### config.mk
export PLATFORM = asap7
export DESIGN_NAME = glb_2_lb_dma
export DESIGN_NICKNAME = d
export VERILOG_FILES = /design/src/rtl/glb_2_lb_dma.sv
export SDC_FILE = /design/constraint.sdc
export NUM_CORES = 1
export LEC_CHECK = 0
export ABC_AREA = 1
export BUFFER_PORTS_ARGS = -buffer_cell BUFx3_ASAP7_75t_R
export CORE_AREA = 1 1 27.4 27.6
export CORNER = BC
export CTS_BUF_LIST = BUFx2_ASAP7_75t_R
export DETAILED_ROUTE_END_ITERATION = 12
export DIE_AREA = 0 0 28.4 28.6
export HOLD_SLACK_MARGIN = 3.0
export PLACE_DENSITY = 0.58
export SKIP_CTS_REPAIR_TIMING = 1
export SLEW_MARGIN = 5
export SYNTH_ARGS = -nofsm -noshare
export SYNTH_HDL_FRONTEND = slang
export SYNTH_SLANG_ARGS = --single-unit
### constraint.sdc
# times in ps, capacitances in fF
create_clock -name clock -period 570 [get_ports clock]
set_input_delay 85.5 -clock clock [delete_from_list [all_inputs] [get_ports clock]]
set_output_delay 85.5 -clock clock [all_outputs]
set_load 10 [all_outputs]
### src/rtl/glb_2_lb_dma.sv
// Global-buffer to local-buffer 3-D tile mover: strided reads out of the global
// buffer, contiguous writes into a local buffer, with optional zero-fill mode.
module glb_2_lb_dma #(
    parameter int unsigned DATA_W   = 128,
    parameter int unsigned GLB_AW   = 15,
    parameter int unsigned LB_AW    = 10,
    parameter int unsigned DIM_W    = 6,
    parameter int unsigned STRIDE_W = 8,
    parameter int unsigned RD_LAT   = 1
) (
    input  logic                clock,
    input  logic                rst,
    input  logic                start,
    output logic                busy,
    output logic                done,
    input  logic [GLB_AW-1:0]   cfg_glb_base,
    input  logic [LB_AW-1:0]    cfg_lb_base,
    input  logic [STRIDE_W-1:0] cfg_row_stride,
    input  logic [GLB_AW-1:0]   cfg_ch_stride,
    input  logic [DIM_W-1:0]    cfg_length,
    input  logic [DIM_W-1:0]    cfg_height,
    input  logic [DIM_W-1:0]    cfg_depth,
    input  logic                cfg_zero_fill,
    output logic                rd_en,
    output logic [GLB_AW-1:0]   rd_addr,
    input  logic [DATA_W-1:0]   rd_data,
    output logic                wr_en,
    output logic [LB_AW-1:0]    wr_addr,
    output logic [DATA_W-1:0]   wr_data
);

    typedef enum logic [1:0] {IDLE, ISSUE, DRAIN, DONE} state_e;

    state_e              state_q;
    logic [STRIDE_W-1:0] row_stride_q;
    logic [GLB_AW-1:0]   ch_stride_q;
    logic [DIM_W-1:0]    len_q, hgt_q, dep_q;
    logic                zf_q;
    logic [DIM_W-1:0]    x_q, r_q, c_q;
    logic [DIM_W-1:0]    x_d, r_d, c_d;
    logic [GLB_AW-1:0]   addr_q, row_q, ch_q;
    logic [GLB_AW-1:0]   addr_d, row_d, ch_d;
    logic                acc_v_q;
    logic                rd_en_q;
    logic [GLB_AW-1:0]   rd_addr_q;
    logic [RD_LAT-1:0]   vpipe_q;
    logic [LB_AW-1:0]    wr_ptr_q;
    logic [LB_AW-1:0]    wr_addr_q;
    logic [DATA_W-1:0]   wr_data_q;
    logic                busy_q, done_q;

    logic                x_end, r_end, c_end, last_acc;
    logic [RD_LAT:0]     vchain;
    logic                wr_fire, pipe_pending;

    assign x_end    = (x_q == len_q - 1'b1);
    assign r_end    = (r_q == hgt_q - 1'b1);
    assign c_end    = (c_q == dep_q - 1'b1);
    assign last_acc = x_end & r_end & c_end;

    // vchain[0] is the access currently on the read port; vchain[RD_LAT] is wr_en.
    // Read data is captured on the edge that moves an access into the last stage.
    assign vchain       = {vpipe_q, acc_v_q};
    assign wr_fire      = vchain[RD_LAT-1];
    assign pipe_pending = |vchain[RD_LAT-1:0];

    // Row and channel start addresses are kept incrementally, so no multipliers.
    always_comb begin
        x_d    = x_q;
        r_d    = r_q;
        c_d    = c_q;
        addr_d = addr_q;
        row_d  = row_q;
        ch_d   = ch_q;
        if (!x_end) begin
            x_d    = x_q + 1'b1;
            addr_d = addr_q + 1'b1;
        end else if (!r_end) begin
            x_d    = '0;
            r_d    = r_q + 1'b1;
            row_d  = row_q + GLB_AW'(row_stride_q);
            addr_d = row_d;
        end else begin
            x_d    = '0;
            r_d    = '0;
            c_d    = c_q + 1'b1;
            ch_d   = ch_q + ch_stride_q;
            row_d  = ch_d;
            addr_d = ch_d;
        end
    end

    always_ff @(posedge clock or posedge rst) begin
        if (rst) begin
            state_q      <= IDLE;
            row_stride_q <= '0;
            ch_stride_q  <= '0;
            len_q        <= '0;
            hgt_q        <= '0;
            dep_q        <= '0;
            zf_q         <= 1'b0;
            x_q          <= '0;
            r_q          <= '0;
            c_q          <= '0;
            addr_q       <= '0;
            row_q        <= '0;
            ch_q         <= '0;
            acc_v_q      <= 1'b0;
            rd_en_q      <= 1'b0;
            rd_addr_q    <= '0;
            vpipe_q      <= '0;
            wr_ptr_q     <= '0;
            wr_addr_q    <= '0;
            wr_data_q    <= '0;
            busy_q       <= 1'b0;
            done_q       <= 1'b0;
        end else begin
            vpipe_q   <= vchain[RD_LAT-1:0];
            wr_data_q <= '0;
            if (wr_fire) begin
                wr_addr_q <= wr_ptr_q;
                wr_ptr_q  <= wr_ptr_q + 1'b1;
                if (!zf_q) wr_data_q <= rd_data;
            end
            done_q <= 1'b0;

            case (state_q)
                IDLE: begin
                    acc_v_q <= 1'b0;
                    rd_en_q <= 1'b0;
                    if (start) begin
                        row_stride_q <= cfg_row_stride;
                        ch_stride_q  <= cfg_ch_stride;
                        len_q        <= cfg_length;
                        hgt_q        <= cfg_height;
                        dep_q        <= cfg_depth;
                        zf_q         <= cfg_zero_fill;
                        x_q          <= '0;
                        r_q          <= '0;
                        c_q          <= '0;
                        addr_q       <= cfg_glb_base;
                        row_q        <= cfg_glb_base;
                        ch_q         <= cfg_glb_base;
                        wr_ptr_q     <= cfg_lb_base;
                        if (cfg_length == '0 || cfg_height == '0 || cfg_depth == '0) begin
                            state_q <= DONE;
                            done_q  <= 1'b1;
                        end else begin
                            state_q <= ISSUE;
                            busy_q  <= 1'b1;
                            acc_v_q <= 1'b1;
                            rd_en_q <= !cfg_zero_fill;
                            if (!cfg_zero_fill) rd_addr_q <= cfg_glb_base;
                        end
                    end
                end
                ISSUE: begin
                    if (last_acc) begin
                        acc_v_q <= 1'b0;
                        rd_en_q <= 1'b0;
                        state_q <= DRAIN;
                    end else begin
                        x_q     <= x_d;
                        r_q     <= r_d;
                        c_q     <= c_d;
                        addr_q  <= addr_d;
                        row_q   <= row_d;
                        ch_q    <= ch_d;
                        acc_v_q <= 1'b1;
                        rd_en_q <= !zf_q;
                        if (!zf_q) rd_addr_q <= addr_d;
                    end
                end
                DRAIN: begin
                    if (!pipe_pending) begin
                        state_q <= DONE;
                        busy_q  <= 1'b0;
                        done_q  <= 1'b1;
                    end
                end
                DONE: begin
                    state_q <= IDLE;
                end
                default: state_q <= IDLE;
            endcase
        end
    end

    assign busy    = busy_q;
    assign done    = done_q;
    assign rd_en   = rd_en_q;
    assign rd_addr = rd_addr_q;
    assign wr_en   = vpipe_q[RD_LAT-1];
    assign wr_addr = wr_addr_q;
    assign wr_data = wr_data_q;

endmodule

==> impl_metrics.ini, run 1 <==
[run_status]
status = complete, but fails checks
violations = slew limit

[cells_and_area]
post-route-util = 0.404
layout_common_cells = BUFx3 (363), INVx1 (286), DFFASRHQNx1 (275), TIEHIx1 (275), NOR2x1 (188)
layout_commonest_cell = BUFx3
antenna-diode-count = 0
drive_above_1_share = 0.302
fin_nets = 2539
syn2layout_area_growth_pct = 27.6

[synth]
synth_comb_area_leader = simple AND/OR/NAND/NOR gates
yosys.area_share.simple = 0.237
synth_fa_ha_area_frac = 0.00304
synth_cell_types = 40
synth.top_cell.area_share = 0.472
synth_area_leaders = DFFASRHQNx1 (47%), NOR2x1 (7.5%), AND3x1 (6.4%)
ys_warn_count = 1
synthXorXnorAreaFrac = 0.0503
synthFlopType = DFFASRHQNx1
avgSynthCellArea_um2 = 0.138
synth_largest_area_cell = DFFASRHQNx1
synth_compound_area_frac = 0.153
netlist_area_um2 = 221
async_reset_ff_frac = 1.00
netlist_instances = 1595
ys_seq_elements = 275
seq_area_frac_synth = 0.472

[route]
wl_m3_mm = 2.50
drt_wl_total_mm = 5.56
num_vias = 16300
wl_m4_um = 722
drt_iter0_markers = 328
wire_per_inst_um = 2.13
viasPerCell = 6.24
ant_nets = 0
dr.pass1.iters = 5
drc_errors = 0
wl_m2_mm = 2.08

[worst_setup_path]
end_kind = flip-flop
critPathLaunchType = flip-flop
cp_max_fo = 25
reg2regPathDepth = 10
worstSetupPathType = reg2reg
worstPathRequired_ps = 640
cp.arrival_ps = 514
r2r_start = hgt_q[1]
r2r_slack_ps = 126
critPathLaunch = hgt_q[1]
crit_end = ch_q[13]
rr_endpoint = ch_q[13]

[pwr]
leakagePower_nw = 158
ir_drop_v = 0.00147
powerDensity_nw_per_um2 = 3490

[sta]
min_period_ps = 444
max_clock_freq_mhz = 2250
finalHoldViolCount = 0
fin_setup_tns_ps = 0
min_period_over_period = 0.779
fin_skew_ps = 8.12
setup_violations = 0
rsz0062_at_grt = no
slew_viol_final = 20
timing_worst_slew_pin_value_ps = 328
setup_ws_ps = 126
slew_headroom = -0.0253

[floorplan]
rows = 98
io-pin-count = 355
core_um2 = 697
initial_core_util = 0.316
die_w_um = 28.4
die_area_um2 = 812
die_h_um = 28.6

[hold_path]
holdCritPathClass = in2reg

[grt]
overflow = 0
grt_pass1_wl_mm = 8.28
grt_use_total = 0.0796
grt_max_degree = 131
first_global_vias = 14600

[placement]
hpwl_mm = 4.22
place_congestion = 0.598
pre_cts_slack_ps = 139
io_buffers = 354

[clocking]
clk_path_buf_depth = 3
ctsRootBufferMaster = BUFx2
cts_buffers = 50
cts_tree = done
clk_latency_ps = 79
path_clk_slew_ps = 18
cts_max_level = 2
cts_num_sinks = 275

[run]
cap_violations = 0
critical path, cell delays in order (launching register included):
cell and delay [ps]:
DFFASRHQNx1 56, AND3x1 23, XOR2x2 25, XOR2x2 24, NOR2x1 14, NAND2x1 11
BUFx3 34, AND2x2 59, INVx1 106, NAND3x1 47, NAND2x1 9
final cells by class:
class,instances,area [um^2]
clock buffer,64,4.67
clock inverter,10,0.904
timing repair buffer,492,42.0
fill,3437,416
sequential,275,104
multi-input combinational,955,97.9
tie,275,12.0
tap,246,7.17
inverter,290,12.8
state kept, by name, summed over array words and instances (netlist names), 8 cells and up:
| register | flops |
|---|---|
| rd_addr | 15 |
| wr_data | 128 |
| wr_ptr_q | 10 |
| ch_stride_q | 15 |
| ch_q | 15 |
| row_stride_q | 8 |
| row_q | 15 |
| addr_q | 15 |
| wr_addr | 10 |
power breakdown:
part	switching, mW	internal [mW]
clock network	0.274	0.155
registers	0.000445	0.453
logic	0.0510	0.0503
worst min path at each step:
stage | end | startpoint | slack, ps | cells after the start
6_report | wr_data[50] | rd_data[50] | 15 | 2
3_3_place_gp | r_q[2] | r_q[2] | 38 | 1
4_1_cts | wr_data[96] | rd_data[96] | 4 | 2
2_1_floorplan | rd_addr[2] | rd_addr[2] | 37 | 1
5_1_grt | row_stride_q[7] | cfg_row_stride[7] | 3 | 2
3_5_place_dp | r_q[2] | r_q[2] | 38 | 1
metal layers:
metal | track usage | up-vias | share of wire
M1 | - | 6205 | -
M2 | 0.193 | 8880 | 0.38
M3 | 0.147 | 974 | 0.45
M4 | 0.0283 | 210 | 0.13
M5 | 0.0263 | 4 | 0.046
M6 | 0 | 0 | 0
M7 | 0 | - | 0
synth_stat cells (3+ instances only):
master / instances
NAND2x1: 124
OR5x1: 3
XOR2x2: 56
XNOR2x2: 11
AO21x1: 97
OAI21x1: 117
BUFx2: 63
NOR3x1: 6
AND4x1: 3
AO32x1: 10
OR2x2: 11
BUFx6f: 3
NOR2x1: 188
BUFx3: 5
OA21x2: 20
AOI21x1: 62
OAI22x1: 3
NAND3x1: 26
DFFASRHQNx1: 275
AND3x1: 162
AND2x2: 38
INVx1: 288
through the flow:
step	total power [mW]	hold slack, ps	area (um^2)	std cells
after global routing	1.03	3.07	282	2607
after detailed placement	0.548	38.2	267	2411
after floorplan	0.502	36.9	233	1869
after CTS	0.975	3.97	273	2485
final	0.984	15.1	282	2607
after global placement	0.548	37.8	267	2410
cells by family after synthesis:
family          count (synthesis)
compound gates                314
xor+xnor                       69
fa+ha+maj                       4
buf+inv                       364
flops                         275
other cells                     1
simple gates                  568
(Power assumes the default switching activity.)
==> run 2, diff against run 1 <==
--- a/config.mk
+++ b/config.mk
@@ -13,7 +13,7 @@
 export DETAILED_ROUTE_END_ITERATION = 12
 export DIE_AREA = 0 0 28.4 28.6
 export HOLD_SLACK_MARGIN = 3.0
-export PLACE_DENSITY = 0.58
+export PLACE_DENSITY = 0.57
 export SKIP_CTS_REPAIR_TIMING = 1
 export SLEW_MARGIN = 5
 export SYNTH_ARGS = -nofsm -noshare
==> constraint.sdc (replaced) <==
# times in ps, capacitances in fF
create_clock -name clock -period 429 [get_ports clock]
set_input_delay 64.35 -clock clock [delete_from_list [all_inputs] [get_ports clock]]
set_output_delay 64.35 -clock clock [all_outputs]
set_load 10 [all_outputs]
==> run 2 against run 1 <==
Effect of this change:
- register-to-register slack got worse by 55 ps
- the run still ends with slew limit unresolved
- routed wire length rose by 3.6%
- clock skew rose by 1.3 ps
==> impl_metrics.ini, run 2 (synthesis results as in run 1) <==
[floorplan]
die_area_um2 = 812
io-pin-count = 355
core_um2 = 697
die_h_um = 28.6
rows = 98
die_w_um = 28.4
initial_core_util = 0.316

[cells_and_area]
syn2layout_area_growth_pct = 36.5
post-route-cell-area_um2 = 301
antenna-diode-count = 0
fin_nets = 2794
layout_commonest_cell = BUFx2
drive_above_1_share = 0.374
largest_reg_flops = 128
layout_common_cells = BUFx2 (442), BUFx3 (367), INVx1 (286)

[worst_setup_path]
crit_slowest_cell = AOI21x1
cp.arrival_ps = 417
critPathBufInv = 2
rr_endpoint = ch_q[10]
crit_cells = 12
r2r_start = len_q[0]
end_kind = flip-flop
max_stage_delay_ps = 58
cp_max_fo = 19
critPathLaunchType = flip-flop
reg2regPathDepth = 12
crit_end = ch_q[10]
crit_family = simple AND/OR/NAND/NOR gates
worstPathRequired_ps = 489
cp_cell_sequence = NAND2x1 > NOR2x1 > XOR2x2 > XOR2x2 > NOR2x2 > INVx1 > NOR2x1 > NOR2x2 > AOI21x1 > BUFx6f > NAND3x1 > NAND2x1
critPathLaunch = len_q[0]
r2r_slack_ps = 71
worstSetupPathType = reg2reg

[grt]
first_global_vias = 14800
grt_max_degree = 130
grt_pass1_wl_mm = 8.34
grt_use_total = 0.0803
overflow = 0

[clocking]
cts_max_level = 2
cts_num_sinks = 275
clk_path_buf_depth = 3
clk_latency_ps = 80
cts_buffers = 50
path_clk_slew_ps = 20
cts_tree = done
ctsRootBufferMaster = BUFx2

[route]
viasPerCell = 6.09
num_vias = 17500
drc_errors = 0
dr.pass1.iters = 4
ant_nets = 0
drt_iter0_markers = 404
wire_per_inst_um = 2.00
drt_wl_total_mm = 5.76

[sta]
finalHoldViolCount = 0
fin_setup_tns_ps = 0
fin_skew_ps = 9.45
slew_headroom = -0.0402
max_clock_freq_mhz = 2800
timing_worst_slew_pin_value_ps = 333
setup_violations = 0
min_period_over_period = 0.833
rsz0062_at_grt = no
min_period_ps = 358
slew_viol_final = 14

[run]
cap_violations = 0

[pwr]
leakagePower_nw = 170
ir_drop_v = 0.00218
powerDensity_nw_per_um2 = 4640

[hold_path]
holdCritPathClass = in2async

[run_status]
status = complete, but fails checks
violations = slew limit

[placement]
place_congestion = 0.573
placed_cell_area_um2 = 268
io_buffers = 354
hpwl_mm = 4.26
## run 2: changes by cell type in the layout (fill, tap and decap cells not counted), sizes merged
cell,before,now
BUF,556,819
INV,299,308
CKINVDC,1,0
## run 2: worst min-delay path by stage
stage / startpoint / endpoint / slack [ps]
final: rst / wr_data[41] / 14
after global routing: rd_data[29] / wr_data[29] / 4
after CTS: rd_data[81] / wr_data[81] / -16
after detailed placement: rd_addr[2] / rd_addr[2] / 38
after global placement: r_q[2] / r_q[2] / 38
after floorplan: rd_addr[2] / rd_addr[2] / 37
## run 2: where the power goes
group	internal, mW	total (mW)	switching (mW)
clock network	0.233	0.610	0.377
registers	0.601	0.601	0.000613
logic	0.105	0.185	0.0801
total	0.938	1.40	0.458
## run 2: worst reg2reg max path, delay by kind of cell, from the launching register on
| kind | cells | stage delay [ps] |
|---|---|---|
| xor+xnor | 2 | 47 |
| flops | 1 | 58 |
| compound gates | 1 | 62 |
| simple gates | 7 | 133 |
| buf+inv | 2 | 40 |
## run 2: final cells by class
type / instances / area [um^2]
Timing Repair Buffer: 747 / 60.7
Tie cell: 275 / 12.0
Inverter: 290 / 12.8
Clock buffer: 72 / 5.25
Fill cell: 3472 / 396
Clock inverter: 18 / 1.11
Sequential cell: 275 / 104
Tap cell: 246 / 7.17
Multi-Input combinational cell: 955 / 97.9
## run 2: stage by stage
stage	setup WS (ps)	utilization	instances	power, mW	hold WS (ps)
floorplan	107	-	1869	0.668	36.9
global placement	87.6	0.384	2417	0.729	38.1
detailed placement	84.2	0.384	2417	0.729	38.4
CTS	75.8	0.393	2507	1.34	-16.4
global route	62.0	0.432	2878	1.46	4.10
finish	71.5	0.432	2878	1.40	14.0
## run 2: layer usage
metal  track usage  vias up  wire length [um]
M1               -     6730                 -
M2           0.193     9621              2090
M3           0.152      984              2700
M4          0.0274      196               746
M5          0.0243        2               214
M6               0        0                 0
M7               0        -                 0
